===== config.mk =====
export PLATFORM = ihp-sg13g2
export DESIGN_NAME = prescaled_updown_counter
export DESIGN_NICKNAME = d
export VERILOG_FILES = /design/src/rtl/psc_pkg.sv /design/src/rtl/tick_prescaler.sv /design/src/rtl/prescaled_updown_counter.sv
export SDC_FILE = /design/constraint.sdc
export NUM_CORES = 1
export LEC_CHECK = 0
export ABC_AREA = 1
export BUFFER_PORTS_ARGS = -buffer_cell sg13g2_buf_4
export CORE_MARGIN = 24
export CORE_UTILIZATION = 33
export CTS_BUF_LIST = sg13g2_buf_2 sg13g2_buf_4 sg13g2_buf_8
export DETAILED_ROUTE_END_ITERATION = 12
export PLACE_DENSITY_LB_ADDON = 0.3
export SLEW_MARGIN = 20
export SYNTH_ARGS = -nofsm -noshare
export SYNTH_HDL_FRONTEND = slang
export SYNTH_HIERARCHICAL = 1
export SYNTH_SLANG_ARGS = --single-unit

===== constraint.sdc =====
create_clock -name clk -period 3.2 [get_ports clk]
set_input_delay 0.64 -clock clk [delete_from_list [all_inputs] [get_ports clk]]
set_output_delay 0.64 -clock clk [all_outputs]
set_load 0.02 [all_outputs]

===== src/rtl/psc_pkg.sv =====
// Shared constants, counter-action encoding and a constant-evaluable clog2
// for the prescaled up/down counter family.
package psc_pkg;

  localparam int unsigned SAT_WRAP = 0;
  localparam int unsigned SAT_HOLD = 1;

  typedef enum logic [1:0] {
    ACT_HOLD,
    ACT_CLR,
    ACT_LOAD,
    ACT_STEP
  } cnt_act_e;

  function automatic int unsigned clog2(input longint unsigned v);
    int unsigned r;
    r = 0;
    for (int unsigned i = 0; i < 64; i++) begin
      if ((64'd1 << i) < v) r = i + 1;
    end
    return r;
  endfunction

endpackage


===== src/rtl/tick_prescaler.sv =====
// Free-running divide-by-DIV enable: one-cycle registered tick every DIV clocks,
// restartable with a synchronous clear. Usable standalone for enable generation.
module tick_prescaler
  import psc_pkg::*;
#(
  parameter int unsigned DIV = 1200000
) (
  input  logic clk,
  input  logic reset,
  input  logic clr,
  output logic tick
);

  localparam int unsigned DIV_W = (clog2(DIV) < 1) ? 1 : clog2(DIV);
  localparam logic [DIV_W-1:0] LAST = DIV_W'(DIV - 1);

  logic [DIV_W-1:0] r_div_cnt;
  logic             r_tick;

  // With DIV=1, LAST is 0 so tick stays high on every edge after reset.
  always_ff @(posedge clk or posedge reset) begin
    if (reset) begin
      r_div_cnt <= '0;
      r_tick    <= 1'b0;
    end else if (clr) begin
      r_div_cnt <= '0;
      r_tick    <= 1'b0;
    end else begin
      r_tick    <= (r_div_cnt == LAST);
      r_div_cnt <= (r_div_cnt == LAST) ? '0 : r_div_cnt + DIV_W'(1);
    end
  end

  assign tick = r_tick;

endmodule


===== src/rtl/prescaled_updown_counter.sv =====
// Prescaled WIDTH-bit up/down counter with clear, clamped load, wrap/hold policy
// and terminal-count pulse. Define PSC_INPUT_SYNC_EN to 2-flop synchronize controls.
module prescaled_updown_counter
  import psc_pkg::*;
#(
  parameter int unsigned     WIDTH = 4,
  parameter int unsigned     DIV   = 1200000,
  parameter longint unsigned MAX   = (64'd1 << WIDTH) - 64'd1,
  parameter int unsigned     SAT   = SAT_WRAP
) (
  input  logic             clk,
  input  logic             reset,
  input  logic             run,
  input  logic             up_dn,
  input  logic             clr,
  input  logic             load,
  input  logic [WIDTH-1:0] load_val,
  output logic             tick,
  output logic [WIDTH-1:0] cnt,
  output logic             tc,
  output logic             cnt_zero
);

  localparam logic [WIDTH-1:0] MAX_V = WIDTH'(MAX);

  logic w_run;
  logic w_up_dn;
  logic w_clr;
  logic w_load;

`ifdef PSC_INPUT_SYNC_EN
  logic [3:0] r_sync_q1;
  logic [3:0] r_sync_q2;

  always_ff @(posedge clk or posedge reset) begin
    if (reset) begin
      r_sync_q1 <= '0;
      r_sync_q2 <= '0;
    end else begin
      r_sync_q1 <= {run, up_dn, clr, load};
      r_sync_q2 <= r_sync_q1;
    end
  end

  assign {w_run, w_up_dn, w_clr, w_load} = r_sync_q2;
`else
  assign w_run   = run;
  assign w_up_dn = up_dn;
  assign w_clr   = clr;
  assign w_load  = load;
`endif

  logic w_tick;

  tick_prescaler #(
    .DIV (DIV)
  ) u_tick_prescaler (
    .clk   (clk),
    .reset (reset),
    .clr   (w_clr),
    .tick  (w_tick)
  );

  logic [WIDTH-1:0] r_cnt;
  logic             r_tc;
  cnt_act_e         w_act;
  logic             w_at_bound;
  logic [WIDTH-1:0] w_step_val;
  logic [WIDTH-1:0] w_load_val;

  always_comb begin
    w_act = ACT_HOLD;
    if (w_clr)                w_act = ACT_CLR;
    else if (w_load)          w_act = ACT_LOAD;
    else if (w_tick && w_run) w_act = ACT_STEP;
  end

  always_comb begin
    w_at_bound = w_up_dn ? (r_cnt == MAX_V) : (r_cnt == '0);
    w_load_val = (load_val > MAX_V) ? MAX_V : load_val;
    w_step_val = r_cnt;
    if (w_up_dn) begin
      if (r_cnt != MAX_V)      w_step_val = r_cnt + WIDTH'(1);
      else if (SAT != SAT_HOLD) w_step_val = '0;
    end else begin
      if (r_cnt != '0)         w_step_val = r_cnt - WIDTH'(1);
      else if (SAT != SAT_HOLD) w_step_val = MAX_V;
    end
  end

  always_ff @(posedge clk or posedge reset) begin
    if (reset) begin
      r_cnt <= '0;
      r_tc  <= 1'b0;
    end else begin
      case (w_act)
        ACT_CLR: begin
          r_cnt <= '0;
          r_tc  <= 1'b0;
        end
        ACT_LOAD: begin
          r_cnt <= w_load_val;
          r_tc  <= 1'b0;
        end
        ACT_STEP: begin
          r_cnt <= w_step_val;
          r_tc  <= w_at_bound;
        end
        default: r_tc <= 1'b0;
      endcase
    end
  end

  assign tick     = w_tick;
  assign cnt      = r_cnt;
  assign tc       = r_tc;
  assign cnt_zero = (r_cnt == '0);

endmodule


==> metrics.txt, run 1 <==
setup TNS=0 ns; Initial Util=roughly a third; final WL=3720 microns; die width=roughly 130 microns; Total Routing Usage GR=~3.1%; DRC violation count after routing=0; Num CTS Buffers=5; number of buffer cells added on primary ports=16; diode count=0; f_max=0.647 GHz; Layout area overhead=13.6%; reg2reg setup slack=around 1.7 ns; Tcrit/Tclk final=approximately half; leak pwr=281 nW; first-pass GRT wire length=around 6300 microns; worst hold path class=reg -> reg; wire per inst=around 20 microns; clk sink count=27; clock skew=approximately 0.0030 ns; Post-DRT Antenna Nets=0; Synthesis Warnings=4; grt ovf=0; WL Metal2=about 1900 microns; hold_buf cts=0; CTS H-tree lvls=2; power density over the cells=around 230 mW/mm^2; clock root buffer=buf_4; Setup crit end=u_tick_prescaler/r_div_cnt[20]$_DFF_PP0_; post-CTS resize count=0; relative slew slack=between 90% and 100%; CP delay by family, top=simple AND/OR/NAND/NOR gates; CTS clk-pin slew, worst paths=around 0.050 ns; pins over their fanout limit=0; endpoints failing setup=0; number of setup buffers added after CTS=0; ratio of cells with drive above 1 in the final layout=roughly 16%; Placed Area=~0.0027 sq mm; worst skew pair latency=around 0.19 ns; antenna violations before repair=0; RSZ-0062 raised after global routing=no; Post-Layout Cell Count=190; Max Buffers Root-to-Sink=2; Boundary Pins=17; site row count=22; routability cong.=0.515; VDD IR-drop max=1.90 mV; Max stage delay on crit path=around 0.24 ns; syn_area_per_cell=roughly 15 sq um; data arrival time of the worst path=1.62 ns; pre-CTS setup slack=~1.7 ns; largest net degree at the start of global routing=9; Syn Nets=~180; post-synth cell types=19; register area share after synthesis=between 50% and 60%; final worst setup slack=1.65 ns; Slowest-stage cell, CP=nand3_1; die height=~130 microns; Max-Cap Viols=0; Starting DRT DRC Count=37; Mapped Area=about 0.0024 sq mm; Critical Path RT=about 3.3 ns; reg2reg path depth=9; reg-to-reg endpoint=u_tick_prescaler/r_div_cnt[20]$_DFF_PP0_; Metal3 WL post-DR=approximately 1800 microns; tap cells=0; drt first pass iters=4; Mapped Cells=between 150 and 200; Setup crit end kind=flop; FF-to-FF Start=u_tick_prescaler/r_div_cnt[0]$_DFF_PP0_; core area=0.00715 sq mm; final instance area=between 0.002 and 0.003 sq mm; Slew @ Worst Pin=0.239 ns; CTS tree=done; Via Count=around 1100; status=completed; #FFs+latches synth=27; Critical Path Stages=9; Fin. Hold Viols=0; die area=approximately 0.018 sq mm; vias in the first global route=1099; worst-path maximum fanout=5; Critical Path Source=u_tick_prescaler/r_div_cnt[0]$_DFF_PP0_; CP Cell Sequence=nand2_2, nor3_2, nand4_1, nor3_2, nand3_1, nor3_2, nand2_2, nand2_1, nor2b_2; WS Path Type=reg -> reg; Metal4 Wirelength=approximately 34 microns; Cells after DPL=between 150 and 200; Detail Placement HPWL=~3000 microns; vias per cell=~5.7; final slew viol count=0; fin crit period=around 1.5 ns; crit-path most repeated cell=nor3_2; CP Launch Type=flop; # nets final=roughly 200; Critical path buffers and inverters=0
[logic make-up after synthesis]
kind of cell,Yosys count,share of synthesized area [%]
AND/OR/NAND/NOR,103,37.0
buffers and inverters,29,6.54
flip-flops,27,54.2
AO/OA/AOI/OAI,6,2.30
[area by class of cell]
cell class                 instances  area, sq um
timing repair buffer              20          261
inverter                          28          152
sequential                        27         1320
fill                             468         4370
multi-input combinational        109          960
clock inverter                     1         5.44
clock buffer                       5         72.6
[placed cells by master, fill, tap and decap left out]
cell type,count
nor2b_2,1
dfrbpq_1,27
and2_1,1
nand3_1,14
o21ai_1,3
a21oi_1,2
nand3b_1,2
nand2_1,23
nor3_2,5
nand2_2,3
nand4_1,2
a22oi_1,1
nor3_1,19
buf_1,4
nor4_1,2
nor2_1,27
inv_1,29
buf_4,21
nor2b_1,3
or2_1,1
[state kept, by name, summed over array words and instances, names as in the netlist]
register and cells:
cnt 4, u_tick_prescaler/tick 1, tc 1, u_tick_prescaler/r_div_cnt 21
[synth_stat cells, drive strengths merged]
library cell,number,share of area [%]
nor2b,4,1.6
a21oi,2,0.74
a22oi,1,0.44
o21ai,3,1.1
inv,28,6.2
nand3,14,5.2
and2,1,0.37
buf,1,0.30
nand2,26,8.2
nand4,2,0.89
or2,1,0.37
nor4,2,0.89
nor3,24,10
nor2,27,8.0
dfrbpq,27,54
nand3b,2,1.0
[worst reg2reg max path, delay by kind of cell, from the launching register on]
kind	cells	stage delay (ns)
flops	1	0.21
simple gates	9	1.22
[stage by stage]
stage / power [mW] / util [%] / hold slack [ns]
floorplan: 0.488 / - / 0.259
global placement: 0.506 / 37.7 / 0.270
detailed placement: 0.506 / 37.7 / 0.277
CTS: 0.633 / 38.8 / 0.291
global route: 0.650 / 38.8 / 0.323
finish: 0.628 / 38.8 / 0.286
[power breakdown]
| group | internal, mW | switching (mW) |
|---|---|---|
| combinational | 0.0152 | 0.0205 |
| sequential | 0.460 | 0.00342 |
| clock | 0.0588 | 0.0697 |
| total | 0.534 | 0.0937 |
[worst min path at each step]
stage	from	endpoint	cells past startpoint
6_report	u_tick_prescaler/r_div_cnt[0]$_DFF_PP0_	u_tick_prescaler/r_div_cnt[0]$_DFF_PP0_	1
5_1_grt	u_tick_prescaler/r_div_cnt[0]$_DFF_PP0_	u_tick_prescaler/r_div_cnt[0]$_DFF_PP0_	1
4_1_cts	u_tick_prescaler/r_div_cnt[0]$_DFF_PP0_	u_tick_prescaler/r_div_cnt[0]$_DFF_PP0_	1
3_5_place_dp	u_tick_prescaler/r_div_cnt[0]$_DFF_PP0_	u_tick_prescaler/r_div_cnt[0]$_DFF_PP0_	1
3_3_place_gp	u_tick_prescaler/r_div_cnt[0]$_DFF_PP0_	u_tick_prescaler/r_div_cnt[0]$_DFF_PP0_	1
2_1_floorplan	u_tick_prescaler/r_div_cnt[0]$_DFF_PP0_	u_tick_prescaler/r_div_cnt[0]$_DFF_PP0_	1
[per-layer routing]
metal | part of all wire, % | global-route usage, % | up-vias
Metal5 | 0 | 0 | -
Metal4 | 0.91 | 0 | 0
Metal3 | 48 | 5.44 | 6
Metal2 | 51 | 7.31 | 469
Metal1 | - | - | 604
Power figures use the tool's default switching activity.
==> run 2: changes to the inputs <==
--- a/config.mk
+++ b/config.mk
@@ -5,7 +5,7 @@
 export SDC_FILE = /design/constraint.sdc
 export NUM_CORES = 1
 export LEC_CHECK = 0
-export ABC_AREA = 1
+export ABC_AREA = 0
 export BUFFER_PORTS_ARGS = -buffer_cell sg13g2_buf_4
 export CORE_MARGIN = 24
 export CORE_UTILIZATION = 33
==> constraint.sdc (replaced) <==
create_clock -name clk -period 1.3 [get_ports clk]
set_input_delay 0.26 -clock clk [delete_from_list [all_inputs] [get_ports clk]]
set_output_delay 0.26 -clock clk [all_outputs]
set_load 0.02 [all_outputs]
==> run 2 against run 1 <==
Against the previous run: sequential cell count stayed put; combinational power grew to 2.6 times the previous value; synthesized cell count down 1.2%; register-to-register slack worse by 1.5 ns; cell area increased by 13%; clock skew increased by 0.0013 ns; synthesized area is 12% higher; critical path depth is 4 lower; count of clock-buffer cells in the layout stayed put; utilization grew 0.79 points; via count is 16% higher; critical endpoint is now u_tick_prescaler/r_div_cnt[14]$_DFF_PP0_.
==> metrics.txt, run 2 <==
status=completed; clk sink count=27; Mapped Cells=~160; number of buffer cells added on primary ports=16; Detail Placement HPWL=3650 microns; Total Routing Usage GR=under 10%; Max Buffers Root-to-Sink=2; largest net degree at the start of global routing=9; leak pwr=307 nW; Max-Cap Viols=0; final worst setup slack=approximately 0.12 ns; tap cells=0; number of setup buffers added after CTS=0; die area=slightly below 0.02 sq mm; clock root buffer=buf_4; Layout area overhead=14.2%; reg2reg setup slack=0.12 ns; wire per inst=approximately 24 microns; worst-path maximum fanout=8; Initial Util=a little over a third; hold_buf cts=0; VDD IR-drop max=~2.8 mV; f_max=between 0.8 and 0.9 GHz; Largest register FFs=21; CTS H-tree lvls=2; antenna violations before repair=0; ys flop type=dfrbpq_1; Post-DRT Antenna Nets=0; pre-CTS setup slack=about 0.14 ns; routability cong.=0.512; vias in the first global route=about 1300; fin crit period=1.18 ns; Fin. Hold Viols=0; ratio of cells with drive above 1 in the final layout=roughly 15%; most frequent cells in the layout=dfrbpq_1, buf_4, nor2_1; core area=around 0.0079 sq mm; post-synth cell types=29; Via Count=1257; Num CTS Buffers=5; Starting DRT DRC Count=41; endpoints failing setup=0; vias per cell=about 6.4; final slew viol count=0; data arrival time of the worst path=1.26 ns; grt ovf=0; Slowest-stage cell, CP=dfrbpq_1; first-pass GRT wire length=around 7700 microns; syn_area_per_cell=roughly 17 sq um; Final Util=roughly two fifths; Synthesis Warnings=4; die width=approximately 140 microns; Max stage delay on crit path=about 0.24 ns; Syn Nets=173; die height=between 100 and 150 microns; post-CTS resize count=0; CTS tree=done; Critical Path RT=~1.4 ns; most common cell after layout, fill and taps aside=dfrbpq_1; most numerous cell in the Yosys netlist=dfrbpq_1; worst skew pair latency=0.20 ns; relative slew slack=90.9%; #FFs+latches synth=27; register area share after synthesis=48.3%; drt first pass iters=4; Mapped Area=~0.0027 sq mm; CTS clk-pin slew, worst paths=about 0.050 ns; WS Path Type=reg -> reg; RSZ-0062 raised after global routing=no; diode count=0; # nets final=about 210; worst hold path class=in -> reg; power density over the cells=around 500 mW/mm^2; clock skew=approximately 0.0043 ns; final WL=~4700 microns; share of Yosys cell area claimed by the top area cell type=just under 50%; area leader, netlist=dfrbpq_1; Boundary Pins=17; CP Launch Type=flop; pins over their fanout limit=0; Area contributors post-synth=dfrbpq_1, xnor2_1, nor2_1; DRC violation count after routing=0; Tcrit/Tclk final=between 90% and 100%; top cells by count, synth=dfrbpq_1, nor2_1, nand2_1; Slew @ Worst Pin=0.228 ns; site row count=23; setup TNS=0 ns; CP Cell Sequence=nand4_1, buf_1, nor3_1, mux2_1, a21oi_1; Most flops, register=u_tick_prescaler/r_div_cnt; Setup crit end kind=flop
[run 2: cell type report]
cell class | count | area [sq um]
flip-flops and latches | 27 | 1320
clock buffers | 5 | 72.6
repair buffers | 30 | 341
clock inverters | 1 | 5.44
inverters | 9 | 49.0
fillers | 505 | 4760
multi-input cells | 123 | 1330
[run 2: metal layers]
| metal | wire length [microns] | GRT usage [%] | vias to the layer above |
|---|---|---|---|
| Metal5 | 0 | 0 | - |
| Metal4 | 156 | 0 | 0 |
| Metal3 | 2040 | 5.37 | 25 |
| Metal2 | 2470 | 8.88 | 571 |
| Metal1 | - | - | 661 |
[run 2: worst paths after layout]
path / from / to / cells past startpoint
setup / recovery: u_tick_prescaler/r_div_cnt[0]$_DFF_PP0_ / u_tick_prescaler/r_div_cnt[14]$_DFF_PP0_ / 5
hold / removal: load / tc$_DFF_PP0_ / 2
setup reg to reg: u_tick_prescaler/r_div_cnt[0]$_DFF_PP0_ / u_tick_prescaler/r_div_cnt[14]$_DFF_PP0_ / 5
hold reg to reg: u_tick_prescaler/r_div_cnt[0]$_DFF_PP0_ / u_tick_prescaler/r_div_cnt[0]$_DFF_PP0_ / 1
max in group asynchronous: reset / u_tick_prescaler/r_div_cnt[16]$_DFF_PP0_ / 4
min in group asynchronous: reset / u_tick_prescaler/r_div_cnt[12]$_DFF_PP0_ / 2
[run 2: cells by family after synthesis]
| family | Yosys count | synth area share, % |
|---|---|---|
| flops | 27 | 48.3 |
| buf+inv | 13 | 2.92 |
| xor+xnor | 17 | 9.02 |
| compound gates | 21 | 7.82 |
| mux | 3 | 1.99 |
| simple gates | 82 | 29.9 |
[run 2: where the power goes]
group	switching (mW)	internal [mW]
clock	0.176	0.145
sequential	0.0166	1.14
combinational	0.0479	0.0450
[run 2: critical path: cells and delay by family, from the launching register on]
family          cells  cell delay, ns
compound gates      1            0.07
simple gates        2            0.38
buf+inv             1            0.19
flops               1            0.24
mux                 1            0.19
[run 2: stage by stage]
| stage | std cells | power (mW) | hold slack, ns | area [sq um] |
|---|---|---|---|---|
| after floorplan | 163 | 1.22 | 0.295 | 2740 |
| after detailed placement | 189 | 1.27 | 0.318 | 3050 |
| after global placement | 189 | 1.26 | 0.307 | 3050 |
| after CTS | 195 | 1.58 | 0.202 | 3120 |
| after global routing | 195 | 1.62 | 0.192 | 3120 |
| final | 195 | 1.57 | 0.208 | 3120 |
==> run 3: changes to the inputs <==
--- a/config.mk
+++ b/config.mk
@@ -8,7 +8,7 @@
 export ABC_AREA = 0
 export BUFFER_PORTS_ARGS = -buffer_cell sg13g2_buf_4
 export CORE_MARGIN = 24
-export CORE_UTILIZATION = 33
+export CORE_UTILIZATION = 40
 export CTS_BUF_LIST = sg13g2_buf_2 sg13g2_buf_4 sg13g2_buf_8
 export DETAILED_ROUTE_END_ITERATION = 12
 export PLACE_DENSITY_LB_ADDON = 0.3
==> constraint.sdc (replaced) <==
create_clock -name clk -period 1.4 [get_ports clk]
set_input_delay 0.28 -clock clk [delete_from_list [all_inputs] [get_ports clk]]
set_output_delay 0.28 -clock clk [all_outputs]
set_load 0.02 [all_outputs]
==> run 3 against run 2 <==
Against the previous run: final cell count down 2.6%; register-to-register slack better by 0.02 ns; sequential power down 8%; setup slack better by 0.017 ns; sequential share of layout area up 0.60 points; clock power down 7.5%; via count down 1.4%.
==> metrics.txt, run 3 (same netlist as run 2, synthesis figures left out) <==
wire per inst=between 20 and 25 microns; hold_buf cts=0; grt ovf=0; Setup crit end kind=flop; vias in the first global route=1284; Critical path buffers and inverters=1; Max-Cap Viols=0; diode count=0; pre-CTS setup slack=around 0.16 ns; Fin. Hold Viols=0; worst skew pair latency=about 0.20 ns; worst hold path class=in -> reg; Slowest-stage cell, CP=nand4_1; CP Launch Type=flop; relative slew slack=about nine tenths; most frequent cells in the layout=dfrbpq_1, buf_4, nor2_1; WS Path Type=reg -> reg; Boundary Pins=17; VDD IR-drop max=between 3 and 4 mV; antenna violations before repair=0; clk sink count=27; CTS H-tree lvls=2; final worst setup slack=~0.14 ns; die height=~130 microns; clock skew=around 0.0052 ns; die width=131 microns; CTS tree=done; most common cell after layout, fill and taps aside=dfrbpq_1; Starting DRT DRC Count=about 70; Max Buffers Root-to-Sink=2; Initial Util=between 40% and 50%; die area=0.0171 sq mm; endpoints failing setup=0; Layout area overhead=12.6%; core area=~0.0066 sq mm; ratio of cells with drive above 1 in the final layout=15.3%; leak pwr=approximately 230 nW; tap cells=0; post-CTS resize count=0; Num CTS Buffers=5; Detail Placement HPWL=roughly 3500 microns; largest net degree at the start of global routing=9; CP Cell Sequence=nand4_1, buf_1, nor3_1, mux2_1, a21oi_1; f_max=just under 0.8 GHz; # nets final=around 200; data arrival time of the worst path=1.34 ns; worst-path maximum fanout=8; number of buffer cells added on primary ports=16; Critical Path RT=between 1 and 1.5 ns; CP delay by family, top=simple AND/OR/NAND/NOR gates; CTS clk-pin slew, worst paths=roughly 0.050 ns; DRC violation count after routing=0; power density over the cells=~470 mW/mm^2; RSZ-0062 raised after global routing=no; drt first pass iters=4; Fin Hold WS=approximately 0.24 ns; final WL=4560 microns; Slew @ Worst Pin=between 0.2 and 0.3 ns; number of setup buffers added after CTS=0; site row count=21; clock root buffer=buf_4; Post-DRT Antenna Nets=0; routability cong.=roughly 0.48; fin crit period=between 1 and 1.5 ns; status=completed; Tcrit/Tclk final=approximately nine tenths; vias per cell=roughly 6.5; first-pass GRT wire length=7790 microns; pins over their fanout limit=0; Max stage delay on crit path=between 0.2 and 0.3 ns; final slew viol count=0; Largest register FFs=21; Most flops, register=u_tick_prescaler/r_div_cnt; Total Routing Usage GR=approximately 3.9%; setup TNS=0 ns; Via Count=1239
-- run 3: cell count changes in the layout (fill, tap and decap cells not counted), sizes merged --
cell  change
buf       -5
-- run 3: area by class of cell --
| cell class | instances | area (sq um) |
|---|---|---|
| clock buffers | 5 | 72.6 |
| flip-flops and latches | 27 | 1320 |
| inverters | 9 | 49.0 |
| multi-input cells | 123 | 1330 |
| repair buffers | 25 | 298 |
| clock inverters | 1 | 5.44 |
| fillers | 388 | 3470 |
-- run 3: report_power, final --
part	internal, mW	switching (mW)	total [mW]
Combinational	0.0409	0.0445	0.0854
Clock	0.134	0.162	0.297
Sequential	1.06	0.0161	1.07
-- run 3: worst paths after layout --
path	from	endpoint	cells past startpoint	slack, ns
max	u_tick_prescaler/r_div_cnt[0]$_DFF_PP0_	u_tick_prescaler/r_div_cnt[14]$_DFF_PP0_	5	0.14
min	load	tc$_DFF_PP0_	2	0.24
max reg2reg	u_tick_prescaler/r_div_cnt[0]$_DFF_PP0_	u_tick_prescaler/r_div_cnt[14]$_DFF_PP0_	5	0.14
min reg2reg	u_tick_prescaler/r_div_cnt[0]$_DFF_PP0_	u_tick_prescaler/r_div_cnt[0]$_DFF_PP0_	1	0.34
max in group asynchronous	reset	u_tick_prescaler/r_div_cnt[2]$_DFF_PP0_	3	0.68
min in group asynchronous	reset	tc$_DFF_PP0_	2	0.40
-- run 3: per-layer routing --
layer	vias to the layer above	GRT usage, %	wire length (microns)
Metal1	656	-	-
Metal2	561	10.0	2520
Metal3	22	6.04	1950
Metal4	0	0	90
Metal5	-	0	0
-- run 3: per-stage QoR --
| stage | cell area, sq um | util, % | power [mW] | cells |
|---|---|---|---|---|
| after global routing | 3080 | 47.0 | 1.51 | 190 |
| after floorplan | 2740 | - | 1.13 | 163 |
| final | 3080 | 47.0 | 1.46 | 190 |
| after global placement | 3000 | 45.8 | 1.17 | 184 |
| after detailed placement | 3000 | 45.8 | 1.17 | 184 |
| after CTS | 3080 | 47.0 | 1.47 | 190 |
